<file path="src/rtl/cpu_pkg.sv">
// Shared definitions for the CPU datapath selectors: the storage-state
// encoding of the skid-buffered pipeline stage and a width helper.
package cpu_pkg;

    // Occupancy of the main (M) and skid (S) registers.
    localparam logic [1:0] ST_EMPTY = 2'd0;  // neither register holds a beat
    localparam logic [1:0] ST_ONE   = 2'd1;  // M holds a beat, S is free
    localparam logic [1:0] ST_FULL  = 2'd2;  // M and S both hold beats

    // Width needed to encode n values, never less than one bit so that
    // a degenerate select still produces a legal vector.
    function automatic int clog2_min1(input int n);
        return (n <= 2) ? 1 : $clog2(n);
    endfunction

endpackage

</file>
<file path="src/rtl/mux_n_w_comb.sv">
// Purely combinational N:1, WIDTH-bit selector. A select value with no
// matching input yields zero data and raises err.
module mux_n_w_comb
    import cpu_pkg::*;
#(
    parameter int WIDTH  = 32,
    parameter int NUM_IN = 4,
    localparam int SEL_W = clog2_min1(NUM_IN)
) (
    input  logic [NUM_IN*WIDTH-1:0] in_data,
    input  logic [SEL_W-1:0]        in_sel,
    output logic [WIDTH-1:0]        sel_data,
    output logic                    err
);

    // Unflattened view of the inputs: in_arr[k] is input k.
    logic [WIDTH-1:0] in_arr [NUM_IN];

    genvar gi;
    generate
        for (gi = 0; gi < NUM_IN; gi++) begin : g_unpack
            assign in_arr[gi] = in_data[gi*WIDTH +: WIDTH];
        end
    endgenerate

    // One-hot style compare against every legal index; no match means the
    // select is out of range, which leaves data at zero and flags err.
    always_comb begin
        sel_data = '0;
        err      = 1'b1;
        for (int k = 0; k < NUM_IN; k++) begin
            if (in_sel == SEL_W'(k)) begin
                sel_data = in_arr[k];
                err      = 1'b0;
            end
        end
    end

endmodule

</file>
<file path="src/rtl/mux_n_w_pipe.sv">
// N:1 WIDTH-bit selector followed by a registered valid/ready stage with a
// one-entry skid buffer. in_ready comes straight from a flop, so there is no
// combinational path from out_ready back to in_ready, yet the stage still
// sustains one beat per cycle.
module mux_n_w_pipe
    import cpu_pkg::*;
#(
    parameter int WIDTH  = 32,
    parameter int NUM_IN = 4,
    localparam int SEL_W = clog2_min1(NUM_IN)
) (
    input  logic                    clk,
    input  logic                    rst,
    input  logic [NUM_IN*WIDTH-1:0] in_data,
    input  logic [SEL_W-1:0]        in_sel,
    input  logic                    in_valid,
    output logic                    in_ready,
    output logic [WIDTH-1:0]        out_data,
    output logic [SEL_W-1:0]        out_sel,
    output logic                    out_err,
    output logic                    out_valid,
    input  logic                    out_ready
);

    logic [WIDTH-1:0] sel_data;
    logic             sel_err;

    mux_n_w_comb #(
        .WIDTH  (WIDTH),
        .NUM_IN (NUM_IN)
    ) u_sel (
        .in_data  (in_data),
        .in_sel   (in_sel),
        .sel_data (sel_data),
        .err      (sel_err)
    );

    logic [1:0]       state_q,    state_d;
    logic             in_ready_q, in_ready_d;
    logic [WIDTH-1:0] m_data_q,   m_data_d;
    logic [SEL_W-1:0] m_sel_q,    m_sel_d;
    logic             m_err_q,    m_err_d;
    logic [WIDTH-1:0] s_data_q,   s_data_d;
    logic [SEL_W-1:0] s_sel_q,    s_sel_d;
    logic             s_err_q,    s_err_d;

    logic in_xfer;
    logic out_xfer;

    // M drives the outputs directly; it is valid whenever the stage is not empty.
    assign out_valid = (state_q != ST_EMPTY);
    assign out_data  = m_data_q;
    assign out_sel   = m_sel_q;
    assign out_err   = m_err_q;
    assign in_ready  = in_ready_q;

    assign in_xfer  = in_valid && in_ready_q;
    assign out_xfer = out_valid && out_ready;

    // Next-state and register-load decisions for the M/S pair.
    always_comb begin
        state_d  = state_q;
        m_data_d = m_data_q;
        m_sel_d  = m_sel_q;
        m_err_d  = m_err_q;
        s_data_d = s_data_q;
        s_sel_d  = s_sel_q;
        s_err_d  = s_err_q;
        case (state_q)
            ST_EMPTY: begin
                if (in_xfer) begin
                    m_data_d = sel_data;
                    m_sel_d  = in_sel;
                    m_err_d  = sel_err;
                    state_d  = ST_ONE;
                end
            end
            ST_ONE: begin
                if (in_xfer && out_xfer) begin
                    // M drains and refills in the same edge: no bubble.
                    m_data_d = sel_data;
                    m_sel_d  = in_sel;
                    m_err_d  = sel_err;
                end else if (out_xfer) begin
                    state_d = ST_EMPTY;
                end else if (in_xfer) begin
                    // Downstream stalled while upstream still had a beat in
                    // flight (in_ready was already 1): park it in S.
                    s_data_d = sel_data;
                    s_sel_d  = in_sel;
                    s_err_d  = sel_err;
                    state_d  = ST_FULL;
                end
            end
            ST_FULL: begin
                // in_ready is 0 here, so only the output side can move.
                if (out_xfer) begin
                    m_data_d = s_data_q;
                    m_sel_d  = s_sel_q;
                    m_err_d  = s_err_q;
                    state_d  = ST_ONE;
                end
            end
            default: begin
                state_d = ST_EMPTY;
            end
        endcase
        in_ready_d = (state_d != ST_FULL);
    end

    // State and data registers; reset also clears data so out_data reads 0
    // until the first beat is loaded.
    always_ff @(posedge clk) begin
        if (rst) begin
            state_q    <= ST_EMPTY;
            in_ready_q <= 1'b1;
            m_data_q   <= '0;
            m_sel_q    <= '0;
            m_err_q    <= 1'b0;
            s_data_q   <= '0;
            s_sel_q    <= '0;
            s_err_q    <= 1'b0;
        end else begin
            state_q    <= state_d;
            in_ready_q <= in_ready_d;
            m_data_q   <= m_data_d;
            m_sel_q    <= m_sel_d;
            m_err_q    <= m_err_d;
            s_data_q   <= s_data_d;
            s_sel_q    <= s_sel_d;
            s_err_q    <= s_err_d;
        end
    end

endmodule

</file>
<file path="config.mk">
export PLATFORM = ihp-sg13g2
export DESIGN_NAME = mux_n_w_pipe
export DESIGN_NICKNAME = d
export VERILOG_FILES = /design/src/rtl/cpu_pkg.sv /design/src/rtl/mux_n_w_comb.sv /design/src/rtl/mux_n_w_pipe.sv
export SDC_FILE = /design/constraint.sdc
export NUM_CORES = 1
export LEC_CHECK = 0
export BUFFER_PORTS_ARGS = -buffer_cell sg13g2_buf_2
export CAP_MARGIN = 20
export CORE_ASPECT_RATIO = 0.9
export CORE_MARGIN = 24
export CORE_UTILIZATION = 52
export DETAILED_ROUTE_END_ITERATION = 16
export PLACE_DENSITY = 0.9
export SETUP_SLACK_MARGIN = 0.2
export SYNTH_ARGS = -nofsm -noshare
export SYNTH_HDL_FRONTEND = slang
export SYNTH_SLANG_ARGS = --single-unit
</file>
<file path="constraint.sdc">
create_clock -name clk -period 1.47 [get_ports clk]
set_clock_uncertainty 0.05 [all_clocks]
set_input_delay 0.147 -clock clk [delete_from_list [all_inputs] [get_ports clk]]
set_output_delay 0.147 -clock clk [all_outputs]
set_load 0.01 [all_outputs]
</file>
==> results of run 1 <==
## stage by stage
| step | hold slack [ns] | worst slack [ns] | utilization | total power (W) | instances |
|---|---|---|---|---|---|
| after floorplan | 0.228 | 0.441 | - | 0.00337 | 485 |
| after global placement | 0.223 | 0.222 | 0.670 | 0.00362 | 681 |
| after detailed placement | 0.228 | 0.164 | 0.670 | 0.00366 | 681 |
| after CTS | 0.0200 | 0.207 | 0.702 | 0.00504 | 708 |
| after global routing | 0.0115 | 0.174 | 0.705 | 0.00522 | 710 |
| final | 0.0323 | 0.245 | 0.705 | 0.00504 | 710 |
## state kept, by name, summed over array words and instances, names as in the netlist
name / cells
s_sel_q: 2
out_data: 32
out_err: 1
s_data_q: 32
state_q: 2
out_sel: 2
in_ready: 1
## worst max path at each step
stage	from	to	slack, ns
global placement	state_q[1]	out_data[29]	0.22
floorplan	state_q[1]	out_data[16]	0.44
detailed placement	state_q[1]	out_data[16]	0.16
global route	state_q[1]	out_data[2]	0.17
finish	state_q[1]	out_data[9]	0.24
CTS	state_q[1]	out_data[2]	0.21
## synth_stat cells
cell      count
dfrbpq_1     72
nand2_1      70
nor3_1       68
a21oi_1      35
a221oi_1     34
and2_1       34
mux4_1       32
buf_4        19
buf_8        15
buf_1        11
buf_2         4
nand2b_1      3
nor2b_1       3
or2_2         3
inv_1         2
nor2_1        2
o21ai_1       2
a21o_1        1
mux2_1        1
nand3b_1      1
nor4_1        1
tiehi         1
## per-layer routing
layer,global-route usage,vias to the layer above
Metal3,0.143,179
Metal2,0.263,1903
Metal5,0,-
Metal4,0.00392,7
Metal1,-,2130
## critical path, delay by kind of cell (launching register included)
family	cells	cell delay, ns
simple gates	2	0.19
buf+inv	3	0.31
compound gates	2	0.36
flops	1	0.20
## layout make-up
type	instances	area share
tie	72	0.0503
clock buffer	17	0.0377
sequential	72	0.339
inverter	2	0.00105
timing repair buffer	249	0.217
multi-input combinational	290	0.350
clock inverter	8	0.00419
## kinds of logic (layout without fill, tap and decap cells)
kind of cell	Yosys count	in the layout	share of synthesized area
simple gates	185	185	0.197
compound gates	72	72	0.106
flops	72	72	0.445
buf+inv	51	276	0.0954
mux	33	33	0.156
other cells	1	72	0.000915
## power by group through the flow
stage / Combinational (W) / Sequential, W / Clock (W)
CTS: 0.000786 / 0.00286 / 0.00139
floorplan: 0.000479 / 0.00290 / 0
finish: 0.000803 / 0.00286 / 0.00138
global placement: 0.000746 / 0.00288 / 0
detailed placement: 0.000774 / 0.00289 / 0
global route: 0.000876 / 0.00287 / 0.00147
## repair_timing
item | CTS | global route
gates resized for setup | 1 | 13
gates cloned | 0 | 0
setup buffers | 1 | 2
pin swaps | 0 | 9
hold buffers | 1 | 0
hold endpoints to repair | 2 | 0
endpoints found under the setup margin | 24 | 37
==> impl_metrics.yaml, run 1 <==
route:
  drc: 0
  wl_per_cell_um: 30.2
  ant_nets: 0
  wl_um: 21400
  wl_metal4_um: 1110
  firstDrtPassIters: 5
  drt_iter0_markers: 319
  routed-wl-metal3_um: 8910
  drt-metal2-wl_um: 11400
  top_layer_used: "Metal5"
  via_per_inst: 5.94
  vias: 4219
clocking:
  cts_sinks: 72
  cts_buffers: 17
  cts_buffer_depth: 2
  path_clk_slew_ns: 0.03
  cts_root_buf: "buf_4"
  htreeDepth: 4
  clock_latency_ns: 0.33
  cts_tree: "built"
yosys:
  synth_area_sq_um: 7930
  ys_top_cells_by_area: "dfrbpq_1, mux4_1, nor3_1, nand2_1, a221oi_1"
  yosysSeqAreaShare: 0.445
  yosysTopAreaCellShare: 0.445
  yosysTopAreaCell: "dfrbpq_1"
  synth_cells: 414
  ys_warn_count: 1
  ys_ff_latch: 72
  synth_cell_type_count: 22
  avgSynthCellArea_sq_um: 19.2
layout:
  diodes: 0
  seqCellArea_sq_um: 3530
  fin_area_sq_um: 10400
  n_fill_cell: 711
  layout-drive-gt1-share: 0.311
  synthToLayoutAreaGrowth_pct: 31.1
  final_cell_mix: "buf_2, tiehi, dfrbpq_1"
  multi_input_area_sq_um: 3640
  nets: 838
  layout_commonest_cell: "buf_2"
floorplan:
  n_tap_cell: 0
  die_y_um: 165
  fp-row-count: 30
  coreArea_sq_um: 14800
  initial_utilization: 0.538
  io_pins: 171
  die_x_um: 178
  die_area_sq_um: 29400
placement:
  io_buffers: 170
  place_area_sq_um: 9880
  dp.final_hpwl_um: 17700
  gp_congestion: 0.575
worst_setup_path:
  max_stage_delay_ns: 0.20
  ff2ff_setup_slack_ns: 0.24
  crit_chain: "nand3b_1 > buf_4 > a21o_2 > buf_8 > buf_2 > a221oi_1 > nor3_1"
  worstSetupEndpointType: "flop"
  crit_type: "reg -> reg"
  rr_endpoint: "out_data[9]"
  reg2reg_depth: 7
  slowest_stage: "dfrbpq_2"
  worstSetupStartpointType: "flop"
  worstPathArrival_ns: 1.38
  critPathMaxFanout: 8
  required_ns: 1.63
  reg2reg_from: "state_q[1]"
run_status:
  violations: "fanout limit"
  status: "complete, but fails checks"
sta:
  rsz0062_at_grt: "true"
  clock.fmax_ghz: 0.816
  worst_pin_slew_ns: 0.283
  setup_tns_ns: 0
  slew_viol_final: 0
  drv_fanout: 1
  setup_viol: 0
  post-route-min-period_ns: 1.23
  max-slew-margin-rel: 0.887
  final_hold_viol_count: 0
  fin_crit_sh: 0.833
hold_path:
  hold_class: "in -> reg"
  min_to: "in_ready"
  hold_start: "out_ready"
  worstHoldPathCells: 3
power:
  p_sw_w: 0.000980
  leakage_nw: 338
  power_frac_comb: 0.159
  seq_power_share: 0.567
  clkPwrFrac: 0.273
  irDropWorstVdd_v: 0.00500
  p_int_w: 0.00406
  p_sw_frac: 0.194
  p_per_area_nw_per_um2: 485
global_routing:
  antenna_found_initial: 0
  grt_pass1_wl_um: 31900
  grt_usage: 0.0987
  grt_overflow: 0
  grt_pass1_vias: 4316
  grt_max_degree: 17
run:
  cap_violations: 0
Power figures use the tool's default switching activity.
==> run 2, diff against run 1 <==
--- a/config.mk
+++ b/config.mk
@@ -9,9 +9,9 @@
 export CAP_MARGIN = 20
 export CORE_ASPECT_RATIO = 0.9
 export CORE_MARGIN = 24
-export CORE_UTILIZATION = 52
+export CORE_UTILIZATION = 47
 export DETAILED_ROUTE_END_ITERATION = 16
-export PLACE_DENSITY = 0.9
+export PLACE_DENSITY = 0.86
 export SETUP_SLACK_MARGIN = 0.2
 export SYNTH_ARGS = -nofsm -noshare
 export SYNTH_HDL_FRONTEND = slang
==> constraint.sdc (replaced) <==
create_clock -name clk -period 1 [get_ports clk]
set_clock_uncertainty 0.05 [all_clocks]
set_input_delay 0.1 -clock clk [delete_from_list [all_inputs] [get_ports clk]]
set_output_delay 0.1 -clock clk [all_outputs]
set_load 0.01 [all_outputs]
==> impl_metrics.yaml, run 2 (same netlist as run 1, synthesis figures left out) <==
clocking:
  htreeDepth: 4
  cts_sinks: 72
  path_clk_slew_ns: 0.03
  cts_buffer_depth: 2
  cts_buffers: 17
  clock_latency_ns: 0.34
  cts_tree: "built"
  cts_root_buf: "buf_4"
route:
  via_per_inst: 6.24
  ant_nets: 0
  routed-wl-metal3_um: 10100
  drt-metal2-wl_um: 13000
  wl_metal4_um: 2410
  wl_per_cell_um: 33.2
  wl_um: 25500
  vias: 4808
  drc: 0
  top_layer_used: "Metal5"
  drt_iter0_markers: 484
  firstDrtPassIters: 5
sta:
  rsz0062_at_grt: "true"
  worst_pin_slew_ns: 0.207
  setup_tns_ns: -8.11
  post-route-min-period_ns: 1.21
  drv_fanout: 1
  final_hold_viol_count: 0
  fin_ws_ns: -0.212
  setup_viol: 72
  max-slew-margin-rel: 0.917
  fin_crit_sh: 1.21
  slew_viol_final: 0
  clock.fmax_ghz: 0.825
power:
  seq_power_share: 0.527
  p_per_area_nw_per_um2: 659
  irDropWorstVdd_v: 0.00811
  power_w: 0.00810
  p_sw_frac: 0.204
  power_frac_comb: 0.205
  p_int_w: 0.00644
  leakage_nw: 371
  clkPwrFrac: 0.268
  p_sw_w: 0.00165
layout:
  final_util: 0.766
  layout-drive-gt1-share: 0.442
  layout_commonest_cell: "buf_2"
  n_fill_cell: 577
  finalNonFillerCells: 770
  multi_input_area_sq_um: 3860
  diodes: 0
  nets: 891
  seqCellArea_sq_um: 3580
  synthToLayoutAreaGrowth_pct: 55.0
  final_cell_mix: "buf_2, buf_8, tiehi"
worst_setup_path:
  crit_chain: "buf_1 > buf_8 > nand2_2 > a21o_1 > buf_2 > buf_8 > a221oi_1 > nor3_1"
  critPathMaxFanout: 8
  worstSetupStartpointType: "flop"
  worstPathArrival_ns: 1.37
  crit_type: "reg -> reg"
  cpMostUsedCell: "buf_8"
  slowest_stage: "a221oi_1"
  worstSetupEndpointType: "flop"
  required_ns: 1.16
  critical-path-top-delay-family: "buffers and inverters"
  max_stage_delay_ns: 0.21
  crit_buf_inv: 4
global_routing:
  antenna_found_initial: 0
  grt_pass1_wl_um: 32300
  grt_overflow: 0
  grt_pass1_vias: 4525
  grt_max_degree: 17
  grt_usage: 0.0912
hold_path:
  hold_class: "in -> reg"
placement:
  io_buffers: 170
  gp_congestion: 0.605
  dp_cells: 705
  dp.final_hpwl_um: 17700
  dp_slack_ns: -0.152
floorplan:
  n_tap_cell: 0
  io_pins: 171
  fp-row-count: 31
  die_y_um: 171
  die_x_um: 185
  die_area_sq_um: 31700
  initial_utilization: 0.495
  coreArea_sq_um: 16000
run_status:
  status: "complete, but fails checks"
  violations: "fanout limit, setup timing"
run:
  cap_violations: 0
[run 2: cell types whose count changed in the layout (fill, tap and decap cells not counted), sizes merged]
| cell | change |
|---|---|
| buf | +59 |
| dlygate4sd3 | +1 |
[run 2: through the flow]
step / area [sq um] / hold slack [ns]
final: 12300 / 0.0264
after global routing: 12300 / 0.0123
after CTS: 11300 / 0.00477
after detailed placement: 10600 / 0.238
after global placement: 10600 / 0.220
after floorplan: 8710 / 0.208
[run 2: path summary, 6_finish.rpt]
check                  start  cells past startpoint  slack [ns]     endpoint
hold reg to reg      out_err                      2        0.25      out_err
setup / recovery  state_q[1]                      8       -0.21  out_data[0]
setup reg to reg  state_q[1]                      8       -0.21  out_data[0]
hold / removal           rst                      3        0.03  out_data[2]
[run 2: cell type report]
class,instances,share of cell area
Multi-Input combinational cell,290,0.314
Timing Repair Buffer,302,0.311
Sequential cell,72,0.291
Tie cell,72,0.0425
Clock buffer,24,0.0360
Clock inverter,8,0.00354
Inverter,2,0.000886
[run 2: power by group through the flow]
| stage | Sequential (W) | Clock (W) | Combinational [W] |
|---|---|---|---|
| 2_1_floorplan | 0.00426 | 0 | 0.000743 |
| 3_3_place_gp | 0.00425 | 0 | 0.00123 |
| 3_5_place_dp | 0.00425 | 0 | 0.00128 |
| 4_1_cts | 0.00422 | 0.00216 | 0.00133 |
| 5_1_grt | 0.00428 | 0.00232 | 0.00178 |
| 6_report | 0.00427 | 0.00217 | 0.00166 |
[run 2: worst reg2reg max path, delay by kind of cell, from the launching register on]
family	cells	stage delay [ns]
buffers and inverters	4	0.37
AND/OR/NAND/NOR	2	0.15
flip-flops	1	0.19
AO/OA/AOI/OAI	2	0.34
[run 2: per-layer routing]
layer | vias up | GRT usage
Metal5 | - | 0
Metal2 | 2218 | 0.237
Metal3 | 328 | 0.137
Metal1 | 2249 | -
Metal4 | 13 | 0.00258
[run 2: timing repair]
item,CTS,global route
endpoints found under the setup margin,77,107
hold endpoints to repair,3,0
gates resized for setup,22,92
setup buffers,5,26
hold buffers,2,0
pin swaps,3,24
==> run 3, diff against run 2 <==
--- a/config.mk
+++ b/config.mk
@@ -12,6 +12,7 @@
 export CORE_UTILIZATION = 47
 export DETAILED_ROUTE_END_ITERATION = 16
 export PLACE_DENSITY = 0.86
+export RECOVER_POWER = 100
 export SETUP_SLACK_MARGIN = 0.2
 export SYNTH_ARGS = -nofsm -noshare
 export SYNTH_HDL_FRONTEND = slang
==> impl_metrics.yaml, run 3 (same netlist as run 1, synthesis figures left out) <==
run_status:
  status: "complete, but fails checks"
  violations: "fanout limit, setup timing"
power:
  leakage_nw: 370
  irDropWorstVdd_v: 0.0102
  p_per_area_nw_per_um2: 658
worst_setup_path:
  worstSetupStartpointType: "flop"
  worstSetupEndpointType: "flop"
  critPathMaxFanout: 8
  reg2reg_depth: 8
  required_ns: 1.16
  worstPathArrival_ns: 1.37
  slowest_stage: "a221oi_1"
  crit_type: "reg -> reg"
  max_stage_delay_ns: 0.20
  cpMostUsedCell: "buf_8"
  crit_chain: "buf_1 > buf_8 > nand2_2 > a21o_1 > buf_2 > buf_8 > a221oi_1 > nor3_1"
layout:
  seqCellArea_sq_um: 3570
  layout_commonest_cell: "buf_2"
  final_cell_mix: "buf_2, buf_8, buf_1"
  fin_area_sq_um: 12300
  finalNonFillerCells: 770
  diodes: 0
  multi_input_area_sq_um: 3860
  layout-drive-gt1-share: 0.429
  synthToLayoutAreaGrowth_pct: 54.7
  n_fill_cell: 583
  nets: 891
sta:
  post-route-min-period_ns: 1.21
  rsz0062_at_grt: "true"
  slew_viol_final: 0
  fin_crit_sh: 1.21
  setup_tns_ns: -8.21
  final_hold_viol_count: 0
  clock.fmax_ghz: 0.829
  max-slew-margin-rel: 0.920
  worst_pin_slew_ns: 0.202
  drv_fanout: 1
  fin_ws_ns: -0.207
  setup_viol: 72
hold_path:
  hold_class: "in -> reg"
  worstHoldPathCells: 3
placement:
  gp_congestion: 0.605
  dp_cells: 705
  place_area_sq_um: 10600
  dp.final_hpwl_um: 17700
  io_buffers: 170
global_routing:
  grt_usage: 0.0912
  grt_max_degree: 17
  grt_overflow: 0
  antenna_found_initial: 0
  grt_pass1_wl_um: 32300
  grt_pass1_vias: 4525
route:
  wl_um: 25500
  wl_per_cell_um: 33.1
  vias: 4804
  via_per_inst: 6.24
  ant_nets: 0
  firstDrtPassIters: 5
  drc: 0
  drt_iter0_markers: 515
clocking:
  cts_root_buf: "buf_4"
  htreeDepth: 4
  path_clk_slew_ns: 0.04
  cts_tree: "built"
  clock_latency_ns: 0.34
  cts_buffers: 17
  cts_buffer_depth: 2
  cts_sinks: 72
floorplan:
  die_x_um: 185
  die_y_um: 171
  n_tap_cell: 0
  fp-row-count: 31
  io_pins: 171
  coreArea_sq_um: 16000
  die_area_sq_um: 31700
  initial_utilization: 0.495
run:
  cap_violations: 0
[run 3: metrics by stage]
stage | setup WS, ns | utilization | hold WS (ns) | total power (W)
after floorplan | -0.00881 | - | 0.208 | 0.00500
after detailed placement | -0.152 | 0.662 | 0.238 | 0.00553
after global routing | -0.243 | 0.765 | 0.0122 | 0.00836
after global placement | -0.0819 | 0.662 | 0.220 | 0.00547
after CTS | -0.144 | 0.708 | 0.00477 | 0.00771
final | -0.207 | 0.765 | 0.0289 | 0.00808
[run 3: worst paths after layout]
check	startpoint	to	slack (ns)
setup / recovery	state_q[1]	out_data[0]	-0.21
hold / removal	rst	out_data[29]	0.03
setup reg to reg	state_q[1]	out_data[0]	-0.21
hold reg to reg	out_err	out_err	0.25
[run 3: area by class of cell]
class / count / share of cell area
Sequential cell: 72 / 0.291
Multi-Input combinational cell: 290 / 0.315
Clock buffer: 24 / 0.0361
Tie cell: 72 / 0.0426
Inverter: 2 / 0.000887
Clock inverter: 8 / 0.00355
Timing Repair Buffer: 302 / 0.311
[run 3: critical path: cells and delay by family (launching register included)]
| kind | cells | cell delay [ns] |
|---|---|---|
| AO/OA/AOI/OAI | 2 | 0.33 |
| AND/OR/NAND/NOR | 2 | 0.15 |
| flip-flops | 1 | 0.19 |
| buffers and inverters | 4 | 0.37 |
[run 3: where the power goes]
| part | switching, W | internal (W) |
|---|---|---|
| Sequential | 0.0000991 | 0.00416 |
| Combinational | 0.000690 | 0.000964 |
| Clock | 0.000852 | 0.00131 |
| Total | 0.00164 | 0.00643 |
[run 3: timing repair]
action,in CTS,in global routing
setup endpoints to repair,77,107
setup buffers,5,26
resized for setup,22,92
pin swaps,3,24
hold buffers,2,0
cloned,0,0
endpoints found under the hold margin,3,0
[run 3: routing by layer]
metal   vias up  wire, um  share of wire  GRT usage
Metal4        9      2430          0.095    0.00258
Metal3      330     10100           0.40      0.137
Metal5        -        48         0.0019          0
Metal1     2248         -              -          -
Metal2     2217     12900           0.51      0.237
